**config.mk**
```make
export PLATFORM = asap7
export DESIGN_NAME = uart_rx_oversampled
export DESIGN_NICKNAME = d
export VERILOG_FILES = /design/src/rtl/uart_pkg.sv /design/src/rtl/uart_rx_sampler.sv /design/src/rtl/uart_rx_oversampled.sv
export SDC_FILE = /design/constraint.sdc
export NUM_CORES = 1
export LEC_CHECK = 0
export BUFFER_PORTS_ARGS = -buffer_cell BUFx2_ASAP7_75t_R
export CAP_MARGIN = 20
export CORE_UTILIZATION = 30
export CORNER = TC
export CTS_CLUSTER_SIZE = 10
export DETAILED_ROUTE_END_ITERATION = 7
export GPL_ROUTABILITY_DRIVEN = 1
export GPL_TIMING_DRIVEN = 0
export HOLD_SLACK_MARGIN = 10.0
export PLACE_DENSITY = 0.57
export SLEW_MARGIN = 25
export SYNTH_ARGS = -nofsm -noshare
export SYNTH_HDL_FRONTEND = slang
export SYNTH_SLANG_ARGS = --single-unit
export TNS_END_PERCENT = 1
```
**constraint.sdc**
```tcl
# times in ps, capacitances in fF
create_clock -name clk -period 800 [get_ports clk]
set_clock_uncertainty 10 [all_clocks]
set_input_delay 240 -clock clk [delete_from_list [all_inputs] [get_ports clk]]
set_output_delay 240 -clock clk [all_outputs]
set_load 2 [all_outputs]
```
**src/rtl/uart_pkg.sv**
```systemverilog
// Shared types and constants for the oversampled UART receiver.
package uart_pkg;

    // Receiver FSM states.
    typedef enum logic [2:0] {
        ST_IDLE       = 3'd0,
        ST_START      = 3'd1,
        ST_DATA       = 3'd2,
        ST_PARITY     = 3'd3,
        ST_STOP       = 3'd4,
        ST_BREAK_WAIT = 3'd5
    } uart_rx_state_e;

    // Parity modes accepted by the PARITY_BIT parameter.
    localparam string PARITY_NONE = "none";
    localparam string PARITY_EVEN = "even";
    localparam string PARITY_ODD  = "odd";

    // Expected line value of the parity bit given the XOR of the data bits.
    function automatic logic parity_expected(input logic data_xor, input logic odd_mode);
        return data_xor ^ odd_mode;
    endfunction

endpackage

```
**src/rtl/uart_rx_sampler.sv**
```systemverilog
// Line synchroniser, bit-phase counter and 2-of-3 majority voter.
// The strobe marks the decision phase MID+1; sample_bit is valid during it.
module uart_rx_sampler
    import uart_pkg::*;
#(
    parameter int CLKS_PER_BIT = 16
) (
    input  logic clk,
    input  logic rst_n,
    input  logic rx,
    input  logic restart,
    output logic rx_sync,
    output logic sample_stb,
    output logic sample_bit,
    output logic phase_wrap
);

    localparam int MID = CLKS_PER_BIT / 2;
    localparam int PW  = (CLKS_PER_BIT <= 2) ? 1 : $clog2(CLKS_PER_BIT);
    localparam logic [PW-1:0] PH_LAST = PW'(CLKS_PER_BIT - 1);
    localparam logic [PW-1:0] PH_A    = PW'(MID - 1);
    localparam logic [PW-1:0] PH_B    = PW'(MID);
    localparam logic [PW-1:0] PH_C    = PW'(MID + 1);

    logic          rx_meta;
    logic [PW-1:0] phase;
    logic          smp_a;
    logic          smp_b;

    // Two-flop synchroniser; resets to the idle (high) line level.
    always_ff @(posedge clk or negedge rst_n) begin
        if (!rst_n) begin
            rx_meta <= 1'b1;
            rx_sync <= 1'b1;
        end else begin
            rx_meta <= rx;
            rx_sync <= rx_meta;
        end
    end

    // Free-running bit-phase counter, realigned to 0 when a start bit begins.
    always_ff @(posedge clk or negedge rst_n) begin
        if (!rst_n) begin
            phase <= '0;
        end else if (restart || phase == PH_LAST) begin
            phase <= '0;
        end else begin
            phase <= phase + 1'b1;
        end
    end

    // Capture the first two of the three mid-bit samples.
    always_ff @(posedge clk or negedge rst_n) begin
        if (!rst_n) begin
            smp_a <= 1'b0;
            smp_b <= 1'b0;
        end else begin
            if (phase == PH_A) smp_a <= rx_sync;
            if (phase == PH_B) smp_b <= rx_sync;
        end
    end

    assign sample_stb = (phase == PH_C);
    assign sample_bit = (smp_a & smp_b) | (smp_a & rx_sync) | (smp_b & rx_sync);
    assign phase_wrap = (phase == PH_LAST);

endmodule

```
**src/rtl/uart_rx_oversampled.sv**
```systemverilog
// Oversampled UART receiver with parity, framing, overrun and break
// detection and a valid/ready holding register.
//
// state         | meaning
// --------------+-----------------------------------------------------
// ST_IDLE       | line idle, waiting for a low level (after line seen high)
// ST_START      | validating the start bit at mid-bit
// ST_DATA       | shifting in data bits, LSB first
// ST_PARITY     | sampling and checking the parity bit
// ST_STOP       | sampling stop bits; frame resolved at the last one
// ST_BREAK_WAIT | break seen, waiting for one full bit time of high line
module uart_rx_oversampled
    import uart_pkg::*;
#(
    parameter int    DATA_BITS    = 8,
    parameter string PARITY_BIT   = "none",
    parameter int    STOP_BITS    = 1,
    parameter int    CLKS_PER_BIT = 16
) (
    input  logic                 clk,
    input  logic                 rst_n,
    input  logic                 rx,
    output logic [DATA_BITS-1:0] rx_data,
    output logic                 rx_valid,
    input  logic                 rx_ready,
    output logic                 err_parity,
    output logic                 err_frame,
    output logic                 err_overrun,
    output logic                 rx_break,
    output logic                 busy
);

    localparam bit PAR_EN  = (PARITY_BIT != PARITY_NONE);
    localparam bit PAR_ODD = (PARITY_BIT == PARITY_ODD);
    localparam int BW      = 4;
    localparam int PW      = (CLKS_PER_BIT <= 2) ? 1 : $clog2(CLKS_PER_BIT);
    localparam logic [BW-1:0] DATA_LAST = BW'(DATA_BITS - 1);
    localparam logic [BW-1:0] STOP_LAST = BW'(STOP_BITS - 1);
    localparam logic [PW-1:0] HOLD_INIT = PW'(CLKS_PER_BIT - 1);

    uart_rx_state_e        state;
    logic [BW-1:0]         bit_cnt;
    logic [PW-1:0]         hold_cnt;
    logic [DATA_BITS-1:0]  shreg;
    logic                  all_zero;
    logic                  stop_err;
    logic                  par_err;
    logic                  armed;
    logic [1:0]            settle;

    logic rx_sync;
    logic sample_stb;
    logic sample_bit;
    logic phase_wrap;
    logic restart;

    // A start is only accepted once the line has been seen high after reset,
    // so a frame already in flight at reset release is ignored.
    assign restart = (state == ST_IDLE) && armed && !rx_sync;
    assign busy    = (state != ST_IDLE);

    uart_rx_sampler #(
        .CLKS_PER_BIT (CLKS_PER_BIT)
    ) u_sampler (
        .clk        (clk),
        .rst_n      (rst_n),
        .rx         (rx),
        .restart    (restart),
        .rx_sync    (rx_sync),
        .sample_stb (sample_stb),
        .sample_bit (sample_bit),
        .phase_wrap (phase_wrap)
    );

    // Frame FSM, holding register handshake and one-cycle status pulses.
    always_ff @(posedge clk or negedge rst_n) begin
        if (!rst_n) begin
            state       <= ST_IDLE;
            bit_cnt     <= '0;
            hold_cnt    <= '0;
            shreg       <= '0;
            all_zero    <= 1'b0;
            stop_err    <= 1'b0;
            par_err     <= 1'b0;
            armed       <= 1'b0;
            settle      <= 2'b00;
            rx_data     <= '0;
            rx_valid    <= 1'b0;
            err_parity  <= 1'b0;
            err_frame   <= 1'b0;
            err_overrun <= 1'b0;
            rx_break    <= 1'b0;
        end else begin
            err_parity  <= 1'b0;
            err_frame   <= 1'b0;
            err_overrun <= 1'b0;
            rx_break    <= 1'b0;

            // settle[1] marks that the synchroniser now reflects the real line.
            settle <= {settle[0], 1'b1};
            if (settle[1] && rx_sync) armed <= 1'b1;

            if (rx_valid && rx_ready) rx_valid <= 1'b0;

            case (state)
                ST_IDLE: begin
                    if (restart) begin
                        state    <= ST_START;
                        bit_cnt  <= '0;
                        all_zero <= 1'b1;
                        stop_err <= 1'b0;
                        par_err  <= 1'b0;
                    end
                end

                ST_START: begin
                    if (sample_stb && sample_bit) begin
                        state <= ST_IDLE;
                    end else if (phase_wrap) begin
                        state   <= ST_DATA;
                        bit_cnt <= '0;
                    end
                end

                ST_DATA: begin
                    if (sample_stb) begin
                        shreg <= {sample_bit, shreg[DATA_BITS-1:1]};
                        if (sample_bit) all_zero <= 1'b0;
                    end
                    if (phase_wrap) begin
                        if (bit_cnt == DATA_LAST) begin
                            bit_cnt <= '0;
                            state   <= PAR_EN ? ST_PARITY : ST_STOP;
                        end else begin
                            bit_cnt <= bit_cnt + 1'b1;
                        end
                    end
                end

                ST_PARITY: begin
                    if (sample_stb) begin
                        par_err <= (sample_bit != parity_expected(^shreg, PAR_ODD));
                        if (sample_bit) all_zero <= 1'b0;
                    end
                    if (phase_wrap) state <= ST_STOP;
                end

                ST_STOP: begin
                    if (sample_stb) begin
                        if (!sample_bit) stop_err <= 1'b1;
                        if (bit_cnt == STOP_LAST) begin
                            // Last stop bit decided: resolve the frame now.
                            state <= ST_IDLE;
                            if (all_zero && !sample_bit) begin
                                rx_break <= 1'b1;
                                state    <= ST_BREAK_WAIT;
                                hold_cnt <= HOLD_INIT;
                            end else if (stop_err || !sample_bit) begin
                                err_frame <= 1'b1;
                            end else if (par_err) begin
                                err_parity <= 1'b1;
                            end else if (!rx_valid || rx_ready) begin
                                rx_data  <= shreg;
                                rx_valid <= 1'b1;
                            end else begin
                                err_overrun <= 1'b1;
                            end
                        end
                    end else if (phase_wrap) begin
                        bit_cnt <= bit_cnt + 1'b1;
                    end
                end

                ST_BREAK_WAIT: begin
                    if (!rx_sync) begin
                        hold_cnt <= HOLD_INIT;
                    end else if (hold_cnt == '0) begin
                        state <= ST_IDLE;
                    end else begin
                        hold_cnt <= hold_cnt - 1'b1;
                    end
                end

                default: state <= ST_IDLE;
            endcase
        end
    end

endmodule

```
==> reports/qor.yml <==
tightest_slew_ps: 211
crit_arrival_ps: 210
min_period_ps: 460
maxUsedRoutingLayer: "M5"
synth_top_area_cell: "DFFASRHQNx1"
cts_buffer_depth: 2
intPower_uw: 161
m3_length_um: 274
hpwl_um: 409
clock_latency_ps: 57
whs_ps: 35.7
post-cts-setup-buffers: 0
numPortBuffers: 17
synth_async_sr_flop_share: 1.00
status: "finished, final reports clean"
ys_ff_latch: 46
die_y_um: 12.9
grt_pass1_vias: 2162
netlist_area_um2: 35.7
start_util: 0.305
seq_area_frac_synth: 0.488
wl_per_cell_um: 1.45
core_um2: 117
die_w_um: 12.9
grt_pass1_wl_um: 969
cp.required_ps: 550
cp-end-kind: "primary output"
grt_overflow: 0
grtUsageTotal: 0.0443
die_area_um2: 167
place.gp.congestion: 0.537
cap_violations: 0
dr_total_vias: 2268
ir_drop_uv: 2250
drtIter0Drc: 42
power.density_nw_per_um2: 6350
htree_levels: 2
nets: 311
seqPwrFrac: 0.358
wl_m4_um: 28
finalHoldViolations: 0
wirelength_um: 560
synth.yosys.warnings: 1
area_growth_pct: 17.7
clock_sinks: 46
synthTopCellsByArea: "DFFASRHQNx1, AOI21x1, AND3x1"
viasPerCell: 5.86
synth_top_cells_by_count: "DFFASRHQNx1, INVx1, AND3x1, AOI21x1, AND2x2"
synth_top_area_frac: 0.488
ys.flop_type: "DFFASRHQNx1"
hold_path.class: "flop to flop"
grt_max_degree: 47
netSwitchingPower_uw: 107
slew-limit-headroom: 0.339
syn_inst: 237
boundaryPins: 18
pwr-share-comb: 0.504
cts_hold_buf: 0
final-setup-viol-count: 0
report.final.slew_viol_count: 0
rows: 40
ctsResizeCount: 0
path_max_fanout: 10
synth_most_common_cell: "DFFASRHQNx1"
drive_gt1_frac: 0.248
ant_nets: 0
synth_area_per_cell_um2: 0.151
leakagePower_uw: 0.0289
first_pass_iters: 2
drc: 0
cts_tree: "built"
worstSetupPathType: "flop to primary output"
swShare: 0.399
synth.distinct_cells: 36
clkPwrFrac: 0.138
cp-start-kind: "flop"
rsz0062_at_grt: "no"
fmax_mhz: 2170
clk_pin_slew_ps: 24
tns_ps: 0
cts_buffers: 5
m2_length_um: 240
fin_crit_sh: 0.575
n_antenna_cell: 0
reg2reg_setup_slack_ps: 497
root_buffer: "BUFx4"
## cell usage in the layout (no fill, tap or decap), drive strengths merged
master     count
TIEHI         47
OR2            3
AO211          1
AOI221         1
XNOR2          9
AND5           2
NAND3          2
AOI21         19
OA22           1
OAI21          6
NOR2          10
AO21           7
OAI22          2
AOI211         1
OR4            6
XOR2           1
OA21          10
DFFASRHQN     46
OA211          2
NAND2         10
MAJ            1
INV           35
OR3           10
BUF           32
NOR3           1
AND3          21
OR5            1
AOI22          1
AND4           6
AND2          13
## layer usage
layer  vias up  global-route usage
M4          13              0.0127
M5           0              0.0164
M1         886                   -
M2        1312              0.0990
M6           0                   0
M3          57              0.0889
M7           -                   0
## sequential cells by signal, indices dropped and copies added (netlist names)
name / cells
u_sampler.phase: 4
armed: 1
state: 3
rx_data: 8
all_zero: 1
u_sampler.smp_b: 1
hold_cnt: 4
err_frame: 1
shreg: 8
u_sampler.rx_meta: 1
bit_cnt: 4
rx_valid: 1
u_sampler.rx_sync: 1
u_sampler.smp_a: 1
settle: 2
par_err: 1
rx_break: 1
err_parity: 1
stop_err: 1
err_overrun: 1
## worst paths after layout
path,from,endpoint,depth (start not counted)
worst max register to register,u_sampler.phase[0],err_overrun,6
max in group asynchronous,rst_n,u_sampler.rx_sync,1
worst min-delay path,settle[0],settle[1],1
worst max-delay path,state[2],busy,3
worst min register to register,settle[0],settle[1],1
min in group asynchronous,rst_n,rx_data[3],1
## through the flow
stage | util | instances | setup WS (ps) | power (µW) | instance area (µm²)
after floorplan | - | 283 | 404 | 214 | 37.7
after global placement | 0.352 | 380 | 379 | 232 | 41.3
after detailed placement | 0.352 | 380 | 378 | 233 | 41.3
after CTS | 0.359 | 387 | 338 | 269 | 42.1
after global routing | 0.359 | 387 | 334 | 280 | 42.1
final | 0.359 | 387 | 340 | 267 | 42.1
## power groups by stage
stage               Sequential (µW)  Combinational (µW)  Clock, µW
floorplan                      95.5                 119          0
global placement               97.4                 135          0
detailed placement             97.8                 135          0
CTS                            95.9                 136       38.0
global route                   97.1                 142       40.0
finish                         95.7                 135       36.8
## critical path, stage by stage (launching register included)
cell	delay, ps
DFFASRHQNx1	72
BUFx6f	31
NAND3x2	23
BUFx2	26
## logic make-up (layout without fill, tap and decap cells)
group           Yosys count  count (layout)  share of synthesized area
simple gates             85              85                      0.226
flops                    46              46                      0.488
buf+inv                  43              67                     0.0685
other cells               1              47                    0.00122
fa+ha+maj                 1               1                    0.00367
compound gates           51              51                      0.167
xor+xnor                 10              10                     0.0449
## layout make-up
type	instances	area, µm²
buffer	9	0.962
clock buffer	6	0.685
tie	47	2.06
inverter	34	1.49
fill	596	75.1
clock inverter	1	0.0729
sequential	46	17.4
multi-input combinational	147	15.8
tap	80	2.33
timing repair buffer	17	1.24
No activity file was read; power rests on OpenSTA's default activity.
